### src/rtl/intr_pkg.sv
// Shared types and defaults for the button interrupt controller.
// State encoding 3 is unused and treated as a fault by the FSM.
package intr_pkg;

    typedef enum logic [1:0] {
        IDLE    = 2'd0,
        PEND    = 2'd1,
        SERVICE = 2'd2
    } intr_state_t;

    localparam int CNT_W_DEFAULT = 8;

endpackage

### src/rtl/edge_rise.sv
// Registered rising-edge detector; the history register resets to RST_VAL so a
// line already high at reset release can be masked.
module edge_rise #(
    parameter logic RST_VAL = 1'b1
) (
    input  logic clk,
    input  logic rst_n,
    input  logic d,
    output logic rise
);

    logic prev_reg;

    always_ff @(posedge clk or negedge rst_n) begin
        if (!rst_n) begin
            prev_reg <= RST_VAL;
        end else begin
            prev_reg <= d;
        end
    end

    assign rise = d & ~prev_reg;

endmodule

### src/rtl/intr_controller.sv
// CPU-side receiver for the debounced button interrupt: latches one pending
// request, tracks the ack/mret trap handshake and counts edges it had to drop.
module intr_controller
    import intr_pkg::*;
#(
    parameter int CNT_W = CNT_W_DEFAULT
) (
    input  logic             clk,
    input  logic             rst_n,
    input  logic             intr_in,
    input  logic             mie,
    input  logic             cpu_ack,
    input  logic             mret,
    input  logic             clr_missed,
    output logic             cpu_intr,
    output logic             pending,
    output logic             in_service,
    output logic [CNT_W-1:0] missed_cnt,
    output logic             proto_err
);

    localparam logic [CNT_W-1:0] CNT_MAX = '1;

    intr_state_t      state_reg, state_next;
    logic             repend_reg, repend_next;
    logic [CNT_W-1:0] missed_reg, missed_next;
    logic             proto_err_reg, proto_err_next;
    logic             rise;
    logic             miss_inc;

    edge_rise #(
        .RST_VAL(1'b1)
    ) u_edge (
        .clk  (clk),
        .rst_n(rst_n),
        .d    (intr_in),
        .rise (rise)
    );

    always_ff @(posedge clk or negedge rst_n) begin
        if (!rst_n) begin
            state_reg     <= IDLE;
            repend_reg    <= 1'b0;
            missed_reg    <= '0;
            proto_err_reg <= 1'b0;
        end else begin
            state_reg     <= state_next;
            repend_reg    <= repend_next;
            missed_reg    <= missed_next;
            proto_err_reg <= proto_err_next;
        end
    end

    always_comb begin
        state_next     = state_reg;
        repend_next    = repend_reg;
        proto_err_next = proto_err_reg;
        miss_inc       = 1'b0;

        case (state_reg)
            IDLE: begin
                if (rise) begin
                    state_next = PEND;
                end
                if (cpu_ack || mret) begin
                    proto_err_next = 1'b1;
                end
            end

            PEND: begin
                // An ack is only legal while the request is actually visible.
                if (cpu_ack && mie) begin
                    state_next  = SERVICE;
                    repend_next = rise;
                end else if (rise) begin
                    miss_inc = 1'b1;
                end
                if ((cpu_ack && !mie) || mret) begin
                    proto_err_next = 1'b1;
                end
            end

            SERVICE: begin
                if (rise) begin
                    if (repend_reg) begin
                        miss_inc = 1'b1;
                    end else begin
                        repend_next = 1'b1;
                    end
                end
                if (mret) begin
                    state_next  = (repend_reg || rise) ? PEND : IDLE;
                    repend_next = 1'b0;
                end
                if (cpu_ack) begin
                    proto_err_next = 1'b1;
                end
            end

            default: begin
                state_next     = IDLE;
                repend_next    = 1'b0;
                proto_err_next = 1'b1;
            end
        endcase

        if (clr_missed) begin
            missed_next = '0;
        end else if (miss_inc && (missed_reg != CNT_MAX)) begin
            missed_next = missed_reg + 1'b1;
        end else begin
            missed_next = missed_reg;
        end
    end

    always_comb begin
        pending    = (state_reg == PEND);
        in_service = (state_reg == SERVICE);
        cpu_intr   = pending & mie;
    end

    assign missed_cnt = missed_reg;
    assign proto_err  = proto_err_reg;

endmodule

### config.mk
export PLATFORM = asap7
export DESIGN_NAME = intr_controller
export DESIGN_NICKNAME = d
export VERILOG_FILES = /design/src/rtl/intr_pkg.sv /design/src/rtl/edge_rise.sv /design/src/rtl/intr_controller.sv
export SDC_FILE = /design/constraint.sdc
export NUM_CORES = 1
export LEC_CHECK = 0
export ABC_CLOCK_PERIOD_IN_PS = 600
export BUFFER_PORTS_ARGS = -buffer_cell BUFx4_ASAP7_75t_R
export CAP_MARGIN = 20
export CELL_PAD_IN_SITES_DETAIL_PLACEMENT = 0
export CELL_PAD_IN_SITES_GLOBAL_PLACEMENT = 1
export CORE_MARGIN = 0.75
export CORE_UTILIZATION = 30
export CORNER = WC
export CTS_BUF_LIST = BUFx4_ASAP7_75t_R
export DETAILED_ROUTE_END_ITERATION = 6
export HOLD_SLACK_MARGIN = 5.0
export PLACE_DENSITY_LB_ADDON = 0.1
export SKIP_LAST_GASP = 1
export SLEW_MARGIN = 20
export SYNTH_ARGS = -nofsm -noshare
export SYNTH_HDL_FRONTEND = slang
export SYNTH_HIERARCHICAL = 1
export SYNTH_MINIMUM_KEEP_SIZE = 0
export SYNTH_SLANG_ARGS = --single-unit
### constraint.sdc
# times in ps, capacitances in fF
create_clock -name clk -period 600 [get_ports clk]
set_clock_uncertainty 15 [all_clocks]
set_input_delay 30 -clock clk [delete_from_list [all_inputs] [get_ports clk]]
set_output_delay 30 -clock clk [all_outputs]
set_load 10 [all_outputs]
==> results of run 1 <==
==> synth_stat cells, drive strengths merged <==
master / count / area [um^2]
AND2: 5 / 0.496
AND3: 3 / 0.262
AND4: 2 / 0.204
AO21: 8 / 0.714
AO32: 3 / 0.350
AOI21: 1 / 0.117
AOI221: 1 / 0.204
BUF: 4 / 0.365
DFFASRHQN: 13 / 4.93
INV: 16 / 0.714
NAND2: 2 / 0.175
NOR2: 3 / 0.262
NOR3: 2 / 0.321
OA21: 4 / 0.408
OA211: 5 / 0.583
OAI21: 1 / 0.117
OR3: 1 / 0.0875
OR4: 2 / 0.233
OR5: 3 / 0.379
TIEHI: 2 / 0.0875
XNOR2: 2 / 0.335
==> power groups by stage <==
stage	logic (uW)	registers, uW	clock network [uW]
4_1_cts	28.1	19.1	16.1
3_5_place_dp	26.9	19.4	0
3_3_place_gp	27.0	19.3	0
2_1_floorplan	21.4	18.9	0
6_report	27.9	19.0	15.8
5_1_grt	29.3	19.3	17.0
==> per-layer routing <==
| layer | GRT usage (%) | wire length [um] | vias up |
|---|---|---|---|
| M1 | - | - | 347 |
| M2 | 11.6 | 94 | 490 |
| M4 | 2.15 | 16 | 10 |
| M3 | 9.63 | 103 | 41 |
| M5 | 2.20 | 7 | 0 |
| M7 | 0 | 0 | - |
| M6 | 0 | 0 | 0 |
==> kinds of logic (layout without fill, tap and decap cells) <==
group | count (synthesis) | in the layout | synth area share, %
buffers and inverters | 20 | 47 | 9.51
XOR/XNOR | 2 | 2 | 2.96
other | 2 | 13 | 0.771
flip-flops | 13 | 13 | 43.4
AND/OR/NAND/NOR | 23 | 23 | 21.3
AO/OA/AOI/OAI | 23 | 23 | 22.0
==> critical path: cells and delay by family (launching register included) <==
family          cells  cell delay, ps
flops               1             119
simple gates        2             146
xor+xnor            1              46
compound gates      2             113
==> per-stage QoR <==
| step | instance area, um^2 | cells | util [%] | setup WS, ps |
|---|---|---|---|---|
| floorplan | 11.8 | 94 | - | 163 |
| global placement | 14.6 | 152 | 40.2 | 135 |
| detailed placement | 14.6 | 152 | 40.2 | 135 |
| CTS | 15.6 | 165 | 43.2 | 132 |
| global route | 15.6 | 165 | 43.2 | 120 |
| finish | 15.6 | 165 | 43.2 | 133 |
==> final cells by class <==
type / count / area, um^2 / area share, %
tie cells: 13 / 0.569 / 3.63
repair buffers: 27 / 2.49 / 15.9
inverters: 16 / 0.714 / 4.57
clock buffers: 4 / 0.408 / 2.61
well taps: 44 / 1.28 / 8.20
multi-input cells: 48 / 5.25 / 33.6
flip-flops and latches: 13 / 4.93 / 31.5
==> worst min path at each step <==
| stage | to | cells after the start |
|---|---|---|
| finish | u_edge/prev_reg | 3 |
| global route | u_edge/prev_reg | 3 |
| CTS | u_edge/prev_reg | 3 |
| detailed placement | missed_cnt[5] | 1 |
| global placement | missed_cnt[5] | 1 |
| floorplan | u_edge/prev_reg | 0 |
==> timing repair <==
action	4_1_cts	5_1_grt
gates resized for setup	0	0
endpoints found under the hold margin	19	0
endpoints found under the setup margin	0	0
hold buffers	9	0
setup buffers	0	0
==> flow_metrics.py, run 1 <==
metrics = {
    "outcome": {
        "status": "finished clean",
    },
    "timing": {
        "setup-violations-final": 0,
        "slew_headroom_pct": 68.7,
        "rsz0062_at_grt": "no",
        "min_period_ps": 467,
        "final_hold_viol_count": 0,
        "hold_ws_ps": 10.3,
        "setup-tns-final_ps": 0,
        "fmax_mhz": 2140,
        "tightest_slew_ps": 100,
        "slew_viol_final": 0,
        "finalCritPeriodShare_pct": 77.8,
    },
    "power": {
        "switchingPower_uw": 24.8,
        "pwr-share-seq_pct": 30.3,
        "power_density_nw_per_um2": 4010,
        "p_comb_share_pct": 44.5,
        "p_leak_uw": 0.182,
        "power_uw": 62.7,
        "swShare_pct": 39.5,
        "internal-power_uw": 37.7,
        "clkPwrFrac_pct": 25.2,
        "irDropWorstVdd_uv": 1160,
    },
    "placed_design": {
        "gp_congestion": 0.496,
        "portBuffers": 18,
        "dp_hpwl_um": 169,
    },
    "cts": {
        "clk_path_buf_depth": 2,
        "cts_made_buffers": 3,
        "cts.sinks": 13,
        "path_clk_slew_ps": 26,
        "cts_root_buf": "BUFx4",
        "cts_tree": "built",
        "htree_num_levels": 1,
        "clkLatencyLatePin_ps": 69,
    },
    "floorplanning": {
        "die_w_um": 7.65,
        "initial_core_util_pct": 31.3,
        "io_pins": 19,
        "row_count": 22,
        "core_area_um2": 36.2,
        "die_h_um": 7.65,
        "fp.dieArea_um2": 58.5,
    },
    "synthesis": {
        "syn-cell-area_um2": 11.3,
        "yosysUniqueCellTypes": 27,
        "ys_seq_area_share_pct": 43.4,
        "synth-seq-cells": 13,
        "ys_warn_count": 33,
        "syn_area_per_cell_um2": 0.137,
        "synthCells": 83,
    },
    "layout": {
        "largest_reg_flops": 8,
        "num_antenna_cells": 0,
        "final_cell_mix": "22 x BUFx4, 15 x INVx1, 13 x DFFASRHQNx1, 13 x TIEHIx1, 9 x BUFx2",
        "synthToLayoutAreaGrowth_pct": 37.9,
        "fin_nets": 129,
        "drive_gt1_share_pct": 43.0,
        "fill_cells": 209,
        "layout_commonest_cell": "BUFx4",
    },
    "worst_setup_path": {
        "r2r_start": "missed_cnt[2]",
        "arrival_ps": 494,
        "required_ps": 627,
        "critical_path_class": "flip-flop to flip-flop",
        "reg2regPathDepth": 5,
        "rrSetupSlack_ps": 133,
        "slowest_stage": "DFFASRHQNx1",
        "endpoint_kind": "flip-flop",
        "r2r-end": "missed_cnt[1]",
        "crit_path_start": "missed_cnt[2]",
        "cp-endpoint": "missed_cnt[1]",
        "critPathLaunchType": "flip-flop",
        "crit_chain": "OR5x1, OA21x2, OA211x2, XNOR2x2, AND2x2",
        "worstPathMaxFanout": 8,
        "critPathMaxStageDelay_ps": 119,
    },
    "route": {
        "drt_iter0_markers": 67,
        "post_drt_wl_per_cell_um": 1.34,
        "vias": 888,
        "drtAntennaViolNets": 0,
        "via_per_inst": 5.38,
        "drc": 0,
        "totalWireLength_um": 221,
        "dr.pass1.iters": 2,
    },
    "grt": {
        "first_global_vias": 851,
        "grt_usage_pct": 5.20,
        "grt.overflow.total": 0,
        "grt_pass1_wl_um": 375,
        "grt_start_max_net_pins": 14,
    },
    "run": {
        "maxCapViolations": 0,
    },
    "min_path": {
        "holdCritStartpoint": "intr_in",
        "hold_class": "primary input to flip-flop",
    },
}
No activity file was read; power rests on OpenSTA's default activity.
==> run 2: changes to the inputs <==
--- a/config.mk
+++ b/config.mk
@@ -5,7 +5,7 @@
 export SDC_FILE = /design/constraint.sdc
 export NUM_CORES = 1
 export LEC_CHECK = 0
-export ABC_CLOCK_PERIOD_IN_PS = 600
+export ABC_CLOCK_PERIOD_IN_PS = 425
 export BUFFER_PORTS_ARGS = -buffer_cell BUFx4_ASAP7_75t_R
 export CAP_MARGIN = 20
 export CELL_PAD_IN_SITES_DETAIL_PLACEMENT = 0
==> constraint.sdc (replaced) <==
# times in ps, capacitances in fF
create_clock -name clk -period 425 [get_ports clk]
set_clock_uncertainty 15 [all_clocks]
set_input_delay 21.25 -clock clk [delete_from_list [all_inputs] [get_ports clk]]
set_output_delay 21.25 -clock clk [all_outputs]
set_load 10 [all_outputs]
==> run 2 against run 1 <==
  * Combinational power increased by 55%
  * Core utilization increased by 2.1 points
  * Critical path depth unchanged
  * Non-clock buffer count increased by 10
  * Sequential share of layout area decreased by 1.5 points
  * Register-to-register slack got worse by 110 ps
  * Highest routed layer unchanged
==> flow_metrics.py, run 2 (synthesis gave the netlist of run 1 again) <==
metrics = {
    "outcome": {
        "status": "finished clean",
    },
    "cts": {
        "cts_made_buffers": 3,
        "htree_num_levels": 1,
        "path_clk_slew_ps": 26,
        "postCtsResizedCells": 0,
        "cts_tree": "built",
        "clk_path_buf_depth": 2,
        "cts_root_buf": "BUFx4",
        "cts.sinks": 13,
        "clkLatencyLatePin_ps": 69,
    },
    "route": {
        "drt-m2-wl_um": 87,
        "via_per_inst": 5.18,
        "drt_iter0_markers": 15,
        "post_drt_wl_per_cell_um": 1.27,
        "drtAntennaViolNets": 0,
        "drc": 0,
        "dr.pass1.iters": 3,
        "vias": 907,
        "route.m3.wl_um": 110,
        "totalWireLength_um": 222,
        "wl_m4_um": 17,
    },
    "worst_setup_path": {
        "required_ps": 452,
        "rrSetupSlack_ps": 24,
        "r2r-end": "missed_cnt[1]",
        "r2r_start": "missed_cnt[4]",
        "critPathMaxStageDelay_ps": 94,
        "slowest_stage": "DFFASRHQNx1",
        "critPathLaunchType": "flip-flop",
        "cp-endpoint": "missed_cnt[1]",
        "arrival_ps": 428,
        "critical_path_class": "flip-flop to flip-flop",
        "reg2regPathDepth": 5,
        "crit_path_start": "missed_cnt[4]",
        "crit_chain": "OR5x1, OA21x2, OA211x2, XNOR2x2, AND2x2",
        "worstPathMaxFanout": 3,
        "endpoint_kind": "flip-flop",
    },
    "timing": {
        "slew_headroom_pct": 71.7,
        "setup-tns-final_ps": 0,
        "fmax_mhz": 2490,
        "slew_viol_final": 0,
        "setup-violations-final": 0,
        "tightest_slew_ps": 90.6,
        "final_hold_viol_count": 0,
        "rsz0062_at_grt": "no",
        "min_period_ps": 401,
        "finalCritPeriodShare_pct": 94.4,
    },
    "floorplanning": {
        "fp.dieArea_um2": 58.5,
        "io_pins": 19,
        "row_count": 22,
        "initial_core_util_pct": 31.3,
        "die_w_um": 7.65,
        "core_area_um2": 36.2,
        "die_h_um": 7.65,
    },
    "grt": {
        "grt_usage_pct": 5.40,
        "grt_start_max_net_pins": 14,
        "grt.overflow.total": 0,
        "first_global_vias": 901,
        "grt_pass1_wl_um": 389,
    },
    "layout": {
        "postLayoutCoreUtil_pct": 45.3,
        "seq_area_um2": 4.93,
        "synthToLayoutAreaGrowth_pct": 44.6,
        "drive_gt1_share_pct": 48.9,
        "multi_input_area_um2": 5.26,
        "final_cell_mix": "22 x BUFx4, 19 x BUFx2, 14 x INVx1",
        "num_antenna_cells": 0,
        "fin_nets": 139,
        "fill_cells": 198,
        "layout_commonest_cell": "BUFx4",
        "largest_reg_flops": 8,
    },
    "run": {
        "maxCapViolations": 0,
    },
    "placed_design": {
        "gp_congestion": 0.514,
        "portBuffers": 18,
        "dp_hpwl_um": 173,
    },
    "power": {
        "p_leak_uw": 0.197,
        "power_density_nw_per_um2": 5520,
        "irDropWorstVdd_uv": 1540,
    },
    "min_path": {
        "hold_class": "primary input to flip-flop",
    },
}
## run 2: final cells by class
type	instances	share of cell area, %
timing repair buffer	37	19.6
sequential	13	30.0
inverter	16	4.44
tap	44	7.82
multi-input combinational	48	32.1
tie	13	3.47
clock buffer	4	2.49
## run 2: stage by stage
step                      instance area, um^2  hold WS (ps)  worst slack [ps]  instances  power (uW)
after CTS                                16.4          10.9              23.4        175        91.5
after global routing                     16.4          10.6              13.9        175        95.3
after floorplan                          11.9         -36.6             -10.1         94        57.3
after global placement                   15.3          17.5              27.6        161        67.6
final                                    16.4          12.6              23.9        175        90.6
after detailed placement                 15.3          17.9              26.3        161        67.1
## run 2: worst min path at each step
stage	depth (start not counted)	startpoint	to	slack (ps)
after floorplan	0	rst_n	u_edge/prev_reg	-37
after CTS	3	mie	state_reg[1]	11
after global routing	3	mie	state_reg[1]	11
after global placement	1	rst_n	missed_cnt[6]	17
after detailed placement	1	rst_n	missed_cnt[6]	18
final	3	mret	state_reg[0]	13
## run 2: power by group
part | switching, uW | internal [uW] | total [uW] | leakage, uW
logic | 24.7 | 18.4 | 43.2 | 0.164
clock network | 9.07 | 13.2 | 22.2 | 0.00660
registers | 1.66 | 23.5 | 25.2 | 0.0266
## run 2: per-layer routing
| metal | up-vias | part of all wire [%] | global-route usage, % |
|---|---|---|---|
| M7 | - | 0 | 0 |
| M6 | 0 | 0 | 0 |
| M5 | 0 | 3.2 | 2.20 |
| M4 | 10 | 7.7 | 2.44 |
| M3 | 39 | 50 | 10.7 |
| M2 | 491 | 39 | 11.1 |
| M1 | 367 | - | - |
## run 2: what timing repair did
item,4_1_cts,5_1_grt
setup buffers,0,0
hold buffers,10,0
endpoints found under the hold margin,20,0
## run 2: worst max-delay path, delay by kind of cell, from the launching register on
kind	cells	cell delay, ps
flops	1	94
xor+xnor	1	46
compound gates	2	101
simple gates	2	117
==> run 3: changes to the inputs <==
--- a/config.mk
+++ b/config.mk
@@ -8,7 +8,7 @@
 export ABC_CLOCK_PERIOD_IN_PS = 425
 export BUFFER_PORTS_ARGS = -buffer_cell BUFx4_ASAP7_75t_R
 export CAP_MARGIN = 20
-export CELL_PAD_IN_SITES_DETAIL_PLACEMENT = 0
+export CELL_PAD_IN_SITES_DETAIL_PLACEMENT = 1
 export CELL_PAD_IN_SITES_GLOBAL_PLACEMENT = 1
 export CORE_MARGIN = 0.75
 export CORE_UTILIZATION = 30
==> run 3 against run 2 <==
  * Count of clock-buffer cells in the layout did not move
  * Clock power increased by 3%
  * Fmax shrank 0.68%
  * Non-clock buffer count unchanged
  * Die area is the same
  * Via count is 2.5% higher
  * Worst setup slack got worse by 2.8 ps
  * First-iteration DRC count decreased by 6.7%
==> flow_metrics.py, run 3 (synthesis gave the netlist of run 1 again) <==
metrics = {
    "cts": {
        "cts_made_buffers": 3,
        "clk_path_buf_depth": 2,
        "path_clk_slew_ps": 27,
        "cts_root_buf": "BUFx4",
        "cts.sinks": 13,
        "postCtsResizedCells": 0,
        "cts_setup_buffers": 0,
        "htree_num_levels": 1,
        "cts_tree": "built",
        "clkLatencyLatePin_ps": 70,
    },
    "timing": {
        "tightest_slew_ps": 97.9,
        "slew_headroom_pct": 69.4,
        "min_period_ps": 404,
        "finalCritPeriodShare_pct": 95.0,
        "rsz0062_at_grt": "no",
        "fmax_mhz": 2480,
        "setup-violations-final": 0,
        "final_hold_viol_count": 0,
        "worst_slack_ps": 21.2,
        "hold_ws_ps": 11.2,
        "slew_viol_final": 0,
    },
    "layout": {
        "seq_area_um2": 4.93,
        "postLayoutCoreUtil_pct": 45.3,
        "drive_gt1_share_pct": 48.9,
        "final_cell_mix": "22 x BUFx4, 19 x BUFx2, 14 x INVx1",
        "fill_cells": 257,
        "largest_reg_flops": 8,
        "fin_nets": 139,
        "synthToLayoutAreaGrowth_pct": 44.6,
        "layout_commonest_cell": "BUFx4",
        "num_antenna_cells": 0,
        "multi_input_area_um2": 5.26,
    },
    "power": {
        "switchingPower_uw": 36.4,
        "clkPwrFrac_pct": 24.9,
        "power_density_nw_per_um2": 5590,
        "pwr-share-seq_pct": 27.4,
        "swShare_pct": 39.7,
        "p_comb_share_pct": 47.6,
        "irDropWorstVdd_uv": 1480,
        "internal-power_uw": 55.0,
        "p_leak_uw": 0.197,
    },
    "worst_setup_path": {
        "arrival_ps": 431,
        "worstPathMaxFanout": 3,
        "slowest_stage": "DFFASRHQNx1",
        "crit_family": "simple AND/OR/NAND/NOR gates",
        "required_ps": 452,
        "path_buf_inv": 0,
        "critical_path_class": "flip-flop to flip-flop",
        "crit_chain": "OR5x1, OA21x2, OA211x2, XNOR2x2, AND2x2",
        "endpoint_kind": "flip-flop",
        "critPathLaunchType": "flip-flop",
        "critPathMaxStageDelay_ps": 97,
    },
    "grt": {
        "grt.overflow.total": 0,
        "first_global_vias": 946,
        "grt_usage_pct": 6.04,
        "grt_start_max_net_pins": 14,
        "grt_pass1_wl_um": 436,
    },
    "floorplanning": {
        "io_pins": 19,
        "die_h_um": 7.65,
        "die_w_um": 7.65,
        "initial_core_util_pct": 31.3,
        "row_count": 22,
        "fp.dieArea_um2": 58.5,
        "core_area_um2": 36.2,
    },
    "route": {
        "drt_iter0_markers": 14,
        "via_per_inst": 5.31,
        "post_drt_wl_per_cell_um": 1.44,
        "dr.pass1.iters": 2,
        "drtAntennaViolNets": 0,
        "vias": 930,
        "totalWireLength_um": 252,
        "drc": 0,
    },
    "outcome": {
        "status": "finished clean",
    },
    "placed_design": {
        "dp_hpwl_um": 196,
        "gp_congestion": 0.514,
        "pre_cts_slack_ps": 26.1,
        "portBuffers": 18,
    },
    "min_path": {
        "hold_class": "primary input to flip-flop",
    },
    "run": {
        "maxCapViolations": 0,
    },
}
run 3: through the flow:
step / TNS, ps / power [uW] / std cells / instance area (um^2)
final: 0 / 91.6 / 175 / 16.4
after global routing: 0 / 96.1 / 175 / 16.4
after CTS: 0 / 92.3 / 175 / 16.4
after detailed placement: 0 / 67.8 / 161 / 15.3
after global placement: 0 / 67.6 / 161 / 15.3
after floorplan: -25.5 / 57.3 / 94 / 11.9
run 3: power by group through the flow:
| stage | Clock, uW | Combinational, uW | Sequential (uW) |
|---|---|---|---|
| after detailed placement | 0 | 42.1 | 25.7 |
| after global placement | 0 | 41.9 | 25.7 |
| after global routing | 24.8 | 45.8 | 25.5 |
| after floorplan | 0 | 30.3 | 27.0 |
| final | 22.8 | 43.6 | 25.1 |
| after CTS | 23.3 | 43.9 | 25.2 |
run 3: final cells by class:
cell class,instances,share of cell area [%]
clock buffers,4,2.49
flip-flops and latches,13,30.0
well taps,44,7.82
repair buffers,37,19.6
multi-input cells,48,32.1
inverters,16,4.44
tie cells,13,3.47
run 3: worst paths after layout:
kind,from,endpoint,slack [ps],cells past startpoint
max reg2reg,missed_cnt[4],missed_cnt[1],21,5
min,mret,state_reg[0],11,3
max,missed_cnt[4],missed_cnt[1],21,5
min reg2reg,proto_err,proto_err,66,1
max in group asynchronous,rst_n,u_edge/prev_reg,320,4
min in group asynchronous,rst_n,missed_cnt[6],17,4
run 3: layer usage:
layer | up-vias | track usage (%) | routed length (um)
M5 | 0 | 2.35 | 8
M4 | 11 | 2.37 | 16
M3 | 35 | 12.7 | 127
M7 | - | 0 | 0
M1 | 366 | - | -
M6 | 0 | 0 | 0
M2 | 518 | 12.0 | 99
run 3: repair_timing:
item	CTS	global route
setup endpoints to repair	0	0
hold buffers	10	0
endpoints found under the hold margin	20	0
run 3: tightest hold or removal path, delay by kind of cell:
family,cells,cell delay [ps]
buffers and inverters,1,34
AOI/OAI and AO/OA,2,65
